File: src/rtl/sdram_cmd_responder.sv
// Device-side SDRAM command bus checker: tracks open banks, refresh and self-refresh state and
// flags tRP/tRFC/tXSR and bank-state violations. Optional SDRAM_ERR_STICKY_EN latches err.
module sdram_cmd_responder #(
    parameter int unsigned TRP_CYC  = 2,
    parameter int unsigned TRFC_CYC = 8,
    parameter int unsigned TXSR_CYC = 8
) (
    input  logic        sys_clk,
    input  logic        sys_rst_n,
    input  logic        sdram_init,
    input  logic        sdram_cke,
    input  logic [3:0]  sdram_cmd,
    input  logic [1:0]  sdram_ba,
    input  logic [11:0] sdram_addr,
    output logic [3:0]  bank_open,
    output logic        sr_active,
    output logic [12:0] ref_count,
    output logic        err,
    output logic [2:0]  err_code,
    output logic        err_sticky
);

    localparam int unsigned MaxTrpTrfc = (TRP_CYC > TRFC_CYC) ? TRP_CYC : TRFC_CYC;
    localparam int unsigned MaxCyc     = (MaxTrpTrfc > TXSR_CYC) ? MaxTrpTrfc : TXSR_CYC;
    localparam int unsigned CntW       = $clog2(MaxCyc) + 1;

    localparam logic [CntW-1:0] TrpLast  = CntW'(TRP_CYC - 1);
    localparam logic [CntW-1:0] TrfcLast = CntW'(TRFC_CYC - 1);
    localparam logic [CntW-1:0] TxsrLast = CntW'(TXSR_CYC - 1);

    localparam logic [12:0] RefMax = 13'h1FFF;

    typedef enum logic [2:0] {
        StIdle,
        StTrp,
        StTrfc,
        StSr,
        StTxsr
    } state_e;

    // Low three bits of the command with cs_n asserted.
    typedef enum logic [2:0] {
        CmdMrs = 3'b000,
        CmdRef = 3'b001,
        CmdPre = 3'b010,
        CmdAct = 3'b011,
        CmdWr  = 3'b100,
        CmdRd  = 3'b101,
        CmdBst = 3'b110,
        CmdNop = 3'b111
    } cmd_e;

    state_e          state_q, state_d;
    logic [CntW-1:0] cnt_q, cnt_d;
    logic [3:0]      bank_q, bank_d;
    logic            sr_q, sr_d;
    logic [12:0]     ref_q, ref_d;
    logic            err_q, err_d;
    logic [2:0]      code_q, code_d;

    logic            cmd_quiet;
    logic            any_open;
    logic            err_set;
    logic [2:0]      err_val;
    logic            unused_addr;

    assign cmd_quiet   = sdram_cmd[3] | (sdram_cmd[2:0] == CmdNop);
    assign any_open    = |bank_q;
    assign unused_addr = ^{sdram_addr[11], sdram_addr[9:0]};

    always_comb begin
        state_d = state_q;
        cnt_d   = cnt_q;
        bank_d  = bank_q;
        sr_d    = sr_q;
        ref_d   = ref_q;
        err_set = 1'b0;
        err_val = 3'd0;

        if (!sdram_init) begin
            state_d = StIdle;
            cnt_d   = '0;
            bank_d  = 4'b0000;
            sr_d    = 1'b0;
        end else begin
            unique case (state_q)
                StIdle: begin
                    if (!sdram_cmd[3]) begin
                        if (sdram_cke) begin
                            case (sdram_cmd[2:0])
                                CmdAct: begin
                                    if (bank_q[sdram_ba]) begin
                                        err_set = 1'b1;
                                        err_val = 3'd5;
                                    end else begin
                                        bank_d[sdram_ba] = 1'b1;
                                    end
                                end
                                CmdRd, CmdWr: begin
                                    if (!bank_q[sdram_ba]) begin
                                        err_set = 1'b1;
                                        err_val = 3'd6;
                                    end
                                end
                                CmdPre: begin
                                    if (sdram_addr[10]) begin
                                        bank_d = 4'b0000;
                                    end else begin
                                        bank_d[sdram_ba] = 1'b0;
                                    end
                                    state_d = StTrp;
                                    cnt_d   = '0;
                                end
                                CmdRef: begin
                                    if (any_open) begin
                                        err_set = 1'b1;
                                        err_val = 3'd4;
                                    end
                                    if (ref_q != RefMax) begin
                                        ref_d = ref_q + 13'd1;
                                    end
                                    state_d = StTrfc;
                                    cnt_d   = '0;
                                end
                                CmdMrs, CmdBst: begin
                                    if (any_open) begin
                                        err_set = 1'b1;
                                        err_val = 3'd7;
                                    end
                                end
                                default: ;
                            endcase
                        end else if (sdram_cmd[2:0] == CmdRef) begin
                            if (any_open) begin
                                err_set = 1'b1;
                                err_val = 3'd4;
                            end
                            sr_d    = 1'b1;
                            state_d = StSr;
                        end
                        // Any other command with cke low is power-down: ignored.
                    end
                end
                StTrp: begin
                    if (!cmd_quiet) begin
                        err_set = 1'b1;
                        err_val = 3'd1;
                    end
                    cnt_d = cnt_q + 1'b1;
                    if (cnt_q == TrpLast) begin
                        state_d = StIdle;
                        cnt_d   = '0;
                    end
                end
                StTrfc: begin
                    if (!cmd_quiet) begin
                        err_set = 1'b1;
                        err_val = 3'd2;
                    end
                    cnt_d = cnt_q + 1'b1;
                    if (cnt_q == TrfcLast) begin
                        state_d = StIdle;
                        cnt_d   = '0;
                    end
                end
                StSr: begin
                    if (sdram_cke) begin
                        sr_d    = 1'b0;
                        ref_d   = 13'd0;
                        state_d = StTxsr;
                        cnt_d   = '0;
                    end
                end
                StTxsr: begin
                    if (!cmd_quiet) begin
                        err_set = 1'b1;
                        err_val = 3'd3;
                    end
                    cnt_d = cnt_q + 1'b1;
                    if (cnt_q == TxsrLast) begin
                        state_d = StIdle;
                        cnt_d   = '0;
                    end
                end
                default: begin
                    state_d = StIdle;
                    cnt_d   = '0;
                end
            endcase
        end

        err_d  = err_set;
        code_d = err_set ? err_val : code_q;
    end

    always_ff @(posedge sys_clk or negedge sys_rst_n) begin
        if (!sys_rst_n) begin
            state_q <= StIdle;
            cnt_q   <= '0;
            bank_q  <= 4'b0000;
            sr_q    <= 1'b0;
            ref_q   <= 13'd0;
            err_q   <= 1'b0;
            code_q  <= 3'd0;
        end else begin
            state_q <= state_d;
            cnt_q   <= cnt_d;
            bank_q  <= bank_d;
            sr_q    <= sr_d;
            ref_q   <= ref_d;
            err_q   <= err_d;
            code_q  <= code_d;
        end
    end

    assign bank_open = bank_q;
    assign sr_active = sr_q;
    assign ref_count = ref_q;
    assign err       = err_q;
    assign err_code  = code_q;

`ifdef SDRAM_ERR_STICKY_EN
    logic sticky_q;

    always_ff @(posedge sys_clk or negedge sys_rst_n) begin
        if (!sys_rst_n) begin
            sticky_q <= 1'b0;
        end else if (err_d) begin
            sticky_q <= 1'b1;
        end
    end

    assign err_sticky = sticky_q;
`else
    assign err_sticky = 1'b0;
`endif

endmodule

File: config.mk
export PLATFORM = asap7
export DESIGN_NAME = sdram_cmd_responder
export DESIGN_NICKNAME = d
export VERILOG_FILES = /design/src/rtl/sdram_cmd_responder.sv
export SDC_FILE = /design/constraint.sdc
export NUM_CORES = 1
export LEC_CHECK = 0
export BUFFER_PORTS_ARGS = -buffer_cell BUFx2_ASAP7_75t_R
export CORE_MARGIN = 2.5
export CORE_UTILIZATION = 57
export CORNER = WC
export CTS_CLUSTER_SIZE = 28
export DETAILED_ROUTE_END_ITERATION = 10
export GPL_ROUTABILITY_DRIVEN = 0
export MAX_ROUTING_LAYER = M5
export PLACE_DENSITY = 0.91
export SYNTH_ARGS = -nofsm -noshare
export SYNTH_HDL_FRONTEND = slang
export SYNTH_SLANG_ARGS = --single-unit
export TNS_END_PERCENT = 20
File: constraint.sdc
# times in ps, capacitances in fF
create_clock -name sys_clk -period 650 [get_ports sys_clk]
set_clock_uncertainty 10 [all_clocks]
set_input_delay 130 -clock sys_clk [delete_from_list [all_inputs] [get_ports sys_clk]]
set_output_delay 130 -clock sys_clk [all_outputs]
set_load 0.5 [all_outputs]
==> results of run 1 <==
==> path summary, 6_finish.rpt <==
| kind | from | endpoint | depth (start not counted) |
|---|---|---|---|
| max in group asynchronous | sys_rst_n | bank_open[0]$_DFFE_PN0P_ | 1 |
| hold / removal | sys_rst_n | ref_count[7]$_DFFE_PN0P_ | 1 |
| setup / recovery | ref_count[0]$_DFFE_PN0P_ | ref_count[6]$_DFFE_PN0P_ | 6 |
| setup reg to reg | ref_count[0]$_DFFE_PN0P_ | ref_count[6]$_DFFE_PN0P_ | 6 |
| hold reg to reg | err_code[1]$_DFFE_PN0P_ | err_code[1]$_DFFE_PN0P_ | 1 |
| min in group sys_clk | err_code[1]$_DFFE_PN0P_ | err_code[1]$_DFFE_PN0P_ | 1 |
==> state kept, by name (all words and copies together), names as in the netlist <==
signal and cells:
ref_count 13, bank_open 4, cnt_q 4, err_code 3, state_q 3, err 1
sr_active 1
==> per-layer routing <==
layer  GRT usage  up-vias  part of all wire
M1             -      953                 -
M2         0.107     1331              0.35
M3        0.0962      157              0.48
M4        0.0262       16              0.14
M5        0.0120        0             0.021
M6             -        0                 0
M7             -        -                 0
==> worst reg2reg max path, stage by stage, from the launching register on <==
cell and delay [ps]:
DFFASRHQNx1_ASAP7_75t_R 133, OR4x1_ASAP7_75t_R 88, OR4x1_ASAP7_75t_R 89, OA21x2_ASAP7_75t_R 47, OA211x2_ASAP7_75t_R 78, OA211x2_ASAP7_75t_R 78
NOR2x2_ASAP7_75t_R 17
==> area by class of cell <==
cell class | instances | area [µm²] | area share
multi-input cells | 169 | 17.3 | 0.477
flip-flops and latches | 29 | 11.0 | 0.304
repair buffers | 32 | 2.33 | 0.0645
inverters | 42 | 1.84 | 0.0508
well taps | 52 | 1.52 | 0.0419
tie cells | 30 | 1.31 | 0.0363
clock buffers | 8 | 0.919 | 0.0254
==> metrics by stage <==
step / hold slack (ps) / cell area, µm²
detailed placement: 76.7 / 35.3
floorplan: 69.7 / 32.8
global route: 71.4 / 36.2
finish: 72.7 / 36.2
CTS: 74.5 / 36.2
global placement: 78.5 / 35.3
==> power groups by stage <==
stage	registers, W	clock network, W	logic, W
after floorplan	0.0000681	0	0.0000952
after global placement	0.0000755	0	0.000104
after detailed placement	0.0000758	0	0.000106
after CTS	0.0000747	0.0000335	0.000106
after global routing	0.0000764	0.0000350	0.000112
final	0.0000750	0.0000333	0.000106
==> cells by family (layout without fill, tap and decap cells) <==
family          Yosys count  after routing  synth area share
compound gates           82             82             0.281
xor+xnor                  4              4            0.0203
buf+inv                  59             82             0.103
flops                    29             29             0.348
other cells               2             30           0.00277
simple gates             83             83             0.244
==> synth_stat cells <==
cell type / instances
AND2x2_ASAP7_75t_R: 8
AND3x1_ASAP7_75t_R: 11
AND3x2_ASAP7_75t_R: 1
AND4x1_ASAP7_75t_R: 2
AND4x2_ASAP7_75t_R: 1
AND5x1_ASAP7_75t_R: 1
AO21x1_ASAP7_75t_R: 25
AO221x1_ASAP7_75t_R: 2
AO22x1_ASAP7_75t_R: 2
AO32x1_ASAP7_75t_R: 3
AOI211x1_ASAP7_75t_R: 1
AOI21x1_ASAP7_75t_R: 10
BUFx2_ASAP7_75t_R: 12
BUFx3_ASAP7_75t_R: 3
BUFx6f_ASAP7_75t_R: 2
DFFASRHQNx1_ASAP7_75t_R: 29
INVx1_ASAP7_75t_R: 42
NAND2x1_ASAP7_75t_R: 16
NOR2x1_ASAP7_75t_R: 10
NOR2x2_ASAP7_75t_R: 2
OA211x2_ASAP7_75t_R: 11
OA21x2_ASAP7_75t_R: 15
OA31x2_ASAP7_75t_R: 1
OAI21x1_ASAP7_75t_R: 11
OAI22x1_ASAP7_75t_R: 1
OR2x2_ASAP7_75t_R: 5
OR2x4_ASAP7_75t_R: 1
OR3x1_ASAP7_75t_R: 12
OR4x1_ASAP7_75t_R: 11
OR4x2_ASAP7_75t_R: 1
OR5x1_ASAP7_75t_R: 1
TIEHIx1_ASAP7_75t_R: 1
TIELOx1_ASAP7_75t_R: 1
XNOR2x2_ASAP7_75t_R: 1
XOR2x2_ASAP7_75t_R: 3
==> summary.md, run 1 <==
| Metric | Value |
|---|---|
| Number of sinks driven by the clock tree | `29` |
| WP data required | `688 ps` |
| Port Buffers | `32` |
| M3 routed wirelength | `305 µm` |
| Per-cell routed wire length | `1.74 µm` |
| Sequential-to-total area share from yosys stat | `0.348` |
| Total via count in the routed design | `2,457` |
| Post-synthesis to final-layout area growth | `14.4%` |
| Final HPWL DP | `493 µm` |
| Total power after layout | `0.000214 W` |
| Root buf cell | `BUFx2_ASAP7_75t_R` |
| Proportion of layout cells with a drive suffix above 1 | `0.290` |
| M2 layer wirelength in the final routing | `224 µm` |
| Cells along the critical path | `OR4x1, OR4x1, OA21x2, OA211x2, OA211x2, NOR2x2` |
| F_max | `1770 MHz` |
| Final wirelength | `631 µm` |
| Hold Vio Cnt, Final | `0` |
| Number of inserted diodes | `0` |
| Yosys Warn Count | `1` |
| Synth cell types | `35` |
| Post-route ant nets | `0` |
| End-of-flow core utilization | `0.697` |
| RSZ-0062 raised after global routing | `no` |
| Final Slew Violations | `0` |
| # Max-Cap Violations | `0` |
| Stage delay of the slowest cell on the critical path | `133 ps` |
| Clock transition time at the flip-flop clock pins of the worst setup and hold paths | `44 ps` |
| # nets final | `331` |
| Instance count of the mapped netlist | `259` |
| Launching element type of the critical path | `register` |
| Net Sw Frac | `0.387` |
| Final-layout fill cell count | `292` |
| Resized cells post-CTS | `0` |
| Worst setup slack before clock tree synthesis | `94.9 ps` |
| Seq pwr share | `0.351` |
| Post-synthesis average cell area | `0.122 µm²` |
| Maximum number of pins on one net before global-route repair | `30` |
| Total of flip-flops plus latches after synthesis | `29` |
| Row count | `26` |
| Setup fix buffers added after clock tree synthesis | `0` |
| Post-DR vias/cell | `6.79` |
| Number of H-tree branching levels | `2` |
| Final setup violation count | `0` |
| Area of the core region | `51.9 µm²` |
| M4 WL post-DR | `87 µm` |
| Cts bufs inserted | `5` |
| Global-route wire length before repair | `1.01 mm` |
| Width of the die | `12.4 µm` |
| CP endpoint kind | `register` |
| TritonCTS clock tree | `done` |
| Top fanout value on the critical path | `14` |
| Count of placed standard cells including taps | `354` |
| Worst path bufs/invs | `0` |
| Result of the run | `complete, no violations` |
| Clock share of power | `0.156` |
| Leading cell types in the layout, fill and taps excluded | `42 x INVx1_ASAP7_75t_R, 37 x BUFx2_ASAP7_75t_R, 29 x DFFASRHQNx1_ASAP7_75t_R, 29 x TIEHIx1_ASAP7_75t_R, 25 x AO21x1_ASAP7_75t_R` |
| Pwr per Cell Area | `5910 nW/µm²` |
| Slew Limit Headroom | `0.387` |
| Effective utilization at floorplan | `0.609` |
| Hold crit path type | `in -> async` |
| Setup TNS | `0 ps` |
| Internal power summed over all cells | `0.000131 W` |
| Net load switching power | `0.0000829 W` |
| DRT Pass-1 Iters | `4` |
| Die Height | `12.4 µm` |
| Initial DRC count | `90` |
| I/O pin total | `45` |
| Slack of the worst reg-to-reg path | `84 ps` |
| Commonest non-fill, non-tap cell in the layout | `INVx1_ASAP7_75t_R` |
| Start-to-end type of the worst setup path | `reg -> reg` |
| Slew at the pin closest to its max-slew limit | `196 ps` |
| Max rail drop VDD | `1720 µV` |
| Comb pwr share | `0.494` |
| Die area | `155 µm²` |
| Slowest-stage cell, CP | `DFFASRHQNx1_ASAP7_75t_R` |
| Number of global-route vias before repair | `2,271` |
| Leak pwr | `359 nW` |
| Worst setup slack after layout | `84.4 ps` |
| Time the worst path needs with I/O delays and setup | `566 ps` |
| Netlist area before placement | `31.6 µm²` |
| Arrival @ worst endpoint | `604 ps` |
| Cell taking the most area after synthesis | `DFFASRHQNx1_ASAP7_75t_R` |
| Finished Layout Cells | `362` |
| Clock insertion delay at the later pin of the skew report | `75 ps` |
| Aggregate global-route resource usage | `0.0646` |
| Yosys top cell area share | `0.348` |
| Main area contributors after synthesis | `DFFASRHQNx1_ASAP7_75t_R 35%, AO21x1_ASAP7_75t_R 6.9%, INVx1_ASAP7_75t_R 5.8%` |
| Number of hold-repair buffers added at the cts stage | `0` |
| Family with the most delay on the worst path | `compound AO/OA/AOI/OAI gates` |
| Final critical-path share of the clock period | `0.870` |
| Total congestion overflow | `0` |
| Bufs on Longest Clock Path | `2` |
| DRC violations left | `0` |
Note: power is estimated with default switching activity, not from simulation.
==> run 2, diff against run 1 <==
--- a/config.mk
+++ b/config.mk
@@ -13,7 +13,7 @@
 export DETAILED_ROUTE_END_ITERATION = 10
 export GPL_ROUTABILITY_DRIVEN = 0
 export MAX_ROUTING_LAYER = M5
-export PLACE_DENSITY = 0.91
+export PLACE_DENSITY = 0.82
 export SYNTH_ARGS = -nofsm -noshare
 export SYNTH_HDL_FRONTEND = slang
 export SYNTH_SLANG_ARGS = --single-unit
==> run 2 against run 1 <==
Effect of this change: sequential power fell by 2%; setup slack improved by 2.8 ps; critical path depth unchanged; clock-buffer cell count down 1; flip-flop and latch count unchanged; combinational power about the same; power fell by 0.47%; fmax grew 0.50%; cell count increased by 0.28%; routed wire length fell by 0.32%; die area unchanged; critical path type unchanged.
==> summary.md, run 2 (synthesized netlist as in run 1, its figures left out) <==
| Metric | Value |
|---|---|
| Result of the run | `complete, no violations` |
| Hold Vio Cnt, Final | `0 (unchanged)` |
| # Max-Cap Violations | `0 (unchanged)` |
| Leading cell types in the layout, fill and taps excluded | `42 x INVx1_ASAP7_75t_R, 38 x BUFx2_ASAP7_75t_R, 29 x DFFASRHQNx1_ASAP7_75t_R, 29 x TIEHIx1_ASAP7_75t_R, 25 x AO21x1_ASAP7_75t_R` |
| DRT Pass-1 Iters | `4 (unchanged)` |
| Number of hold-repair buffers added at the cts stage | `0 (unchanged)` |
| TritonCTS clock tree | `done` |
| Number of global-route vias before repair | `2,234 (-1.6%)` |
| Highest Signal Layer | `M5` |
| Worst hold margin | `66.5 ps (-6.18 ps)` |
| Time the worst path needs with I/O delays and setup | `563 ps (-2.84 ps)` |
| Width of the die | `12.4 µm (unchanged)` |
| Max rail drop VDD | `1540 µV (-11%)` |
| Pwr per Cell Area | `5880 nW/µm² (-0.51%)` |
| Family with the most delay on the worst path | `compound AO/OA/AOI/OAI gates` |
| Die Height | `12.4 µm (unchanged)` |
| Slew Limit Headroom | `0.391 (+0.00464)` |
| Worst path bufs/invs | `0 (unchanged)` |
| RSZ-0062 raised after global routing | `no` |
| M2 layer wirelength in the final routing | `221 µm (-1.3%)` |
| CP endpoint kind | `register` |
| Final critical-path share of the clock period | `0.866 (-0.00436)` |
| Cells along the critical path | `OR4x1, OR4x1, OA21x2, OA211x2, OA211x2, NOR2x2` |
| Aggregate global-route resource usage | `0.0656 (+0.000979)` |
| M3 routed wirelength | `318 µm (+4.3%)` |
| Total congestion overflow | `0 (unchanged)` |
| Row count | `26 (unchanged)` |
| DRC violations left | `0 (unchanged)` |
| Worst setup slack after layout | `87.2 ps (+2.84 ps)` |
| Setup fix buffers added after clock tree synthesis | `0 (unchanged)` |
| Bufs on Longest Clock Path | `2 (unchanged)` |
| Root buf cell | `BUFx2_ASAP7_75t_R` |
| Maximum number of pins on one net before global-route repair | `30 (unchanged)` |
| Global-route wire length before repair | `1.02 mm (+1.3%)` |
| Start-to-end type of the worst setup path | `reg -> reg` |
| Post-DR vias/cell | `6.81 (+0.29%)` |
| Final setup violation count | `0 (unchanged)` |
| M4 WL post-DR | `68 µm (-22%)` |
| Proportion of layout cells with a drive suffix above 1 | `0.293 (+0.00228)` |
| Worst setup slack before clock tree synthesis | `94.3 ps (-0.574 ps)` |
| Max reg flops | `13 (unchanged)` |
| I/O pin total | `45 (unchanged)` |
| Launching element type of the critical path | `register` |
| WP data required | `693 ps (+4 ps)` |
| Post-synthesis to final-layout area growth | `14.5% (about the same)` |
| Seq. cell area | `11.0 µm² (unchanged)` |
| Die area | `155 µm² (unchanged)` |
| Number of inserted diodes | `0 (unchanged)` |
| Number of sinks driven by the clock tree | `29 (unchanged)` |
| Final wirelength | `629 µm (-0.32%)` |
| Effective utilization at floorplan | `0.609 (unchanged)` |
| Multi-input gate area | `17.3 µm² (unchanged)` |
| Number of H-tree branching levels | `2 (unchanged)` |
| Leak pwr | `359 nW (about the same)` |
| Final Slew Violations | `0 (unchanged)` |
| Area of the core region | `51.9 µm² (unchanged)` |
| Stage delay of the slowest cell on the critical path | `132 ps (about the same)` |
| Commonest non-fill, non-tap cell in the layout | `INVx1_ASAP7_75t_R` |
| Resized cells post-CTS | `0 (unchanged)` |
| F_max | `1780 MHz (+0.50%)` |
| Setup TNS | `0 ps (unchanged)` |
| # nets final | `332 (+0.30%)` |
| Slowest-stage cell, CP | `DFFASRHQNx1_ASAP7_75t_R` |
| Arrival @ worst endpoint | `605 ps (+2 ps)` |
| Top fanout value on the critical path | `14 (unchanged)` |
| Per-cell routed wire length | `1.73 µm (-0.59%)` |
| Final HPWL DP | `498 µm (+0.99%)` |
| Final-layout fill cell count | `304 (+4.1%)` |
| Clock transition time at the flip-flop clock pins of the worst setup and hold paths | `52 ps (+8 ps)` |
| Cts bufs inserted | `5 (unchanged)` |
| Post-route ant nets | `0 (unchanged)` |
| Slew at the pin closest to its max-slew limit | `195 ps (-1.48 ps)` |
| Clock insertion delay at the later pin of the skew report | `77 ps (+3 ps)` |
| Port Buffers | `32 (unchanged)` |
| Hold crit path type | `in -> async` |
| Initial DRC count | `69 (-23%)` |
| Total via count in the routed design | `2,471 (+0.57%)` |
[run 2: changes by cell type in the layout (fill, tap and decap cells not counted), sizes merged]
cell / delta
INV: +1
[run 2: report_power, final]
| group | total (W) | switching (W) | internal [W] |
|---|---|---|---|
| sequential | 0.0000733 | 0.0000169 | 0.0000563 |
| clock | 0.0000323 | 0.0000154 | 0.0000168 |
| combinational | 0.000107 | 0.0000515 | 0.0000556 |
| total | 0.000213 | 0.0000838 | 0.000129 |
[run 2: per-layer routing]
metal  GRT usage  up-vias
M4        0.0267       30
M1             -      955
M6             -        0
M7             -        -
M5        0.0131        0
M3        0.0976      131
M2         0.108     1355
[run 2: worst register-to-register path, stage delays in order (launching register included)]
cell                     delay [ps]
DFFASRHQNx1_ASAP7_75t_R         132
OR4x1_ASAP7_75t_R                88
OR4x1_ASAP7_75t_R                89
OA21x2_ASAP7_75t_R               46
OA211x2_ASAP7_75t_R              79
OA211x2_ASAP7_75t_R              79
NOR2x2_ASAP7_75t_R               17
[run 2: cell type report]
type / count / area share
Clock inverter: 1 / 0.00242
Clock buffer: 7 / 0.0214
Sequential cell: 29 / 0.304
Multi-Input combinational cell: 169 / 0.477
Inverter: 42 / 0.0508
Tie cell: 30 / 0.0363
Tap cell: 52 / 0.0419
Timing Repair Buffer: 33 / 0.0665
[run 2: path summary, 6_finish.rpt]
path                                           from  slack [ps]                       end  cells past startpoint
setup / recovery           ref_count[0]$_DFFE_PN0P_          87  ref_count[6]$_DFFE_PN0P_                      6
hold / removal                            sys_rst_n          67  ref_count[6]$_DFFE_PN0P_                      1
setup reg to reg           ref_count[0]$_DFFE_PN0P_          87  ref_count[6]$_DFFE_PN0P_                      6
hold reg to reg             err_code[1]$_DFFE_PN0P_          75   err_code[1]$_DFFE_PN0P_                      1
max in group asynchronous                 sys_rst_n         510  bank_open[1]$_DFFE_PN0P_                      1
min in group sys_clk        err_code[1]$_DFFE_PN0P_          75   err_code[1]$_DFFE_PN0P_                      1
[run 2: stage by stage]
step,utilization,total power (W),std cells,cell area (µm²)
after floorplan,-,0.000163,287,32.8
after global placement,0.680,0.000180,355,35.3
after detailed placement,0.680,0.000182,355,35.3
after CTS,0.697,0.000214,363,36.2
after global routing,0.697,0.000223,363,36.2
final,0.697,0.000213,363,36.2
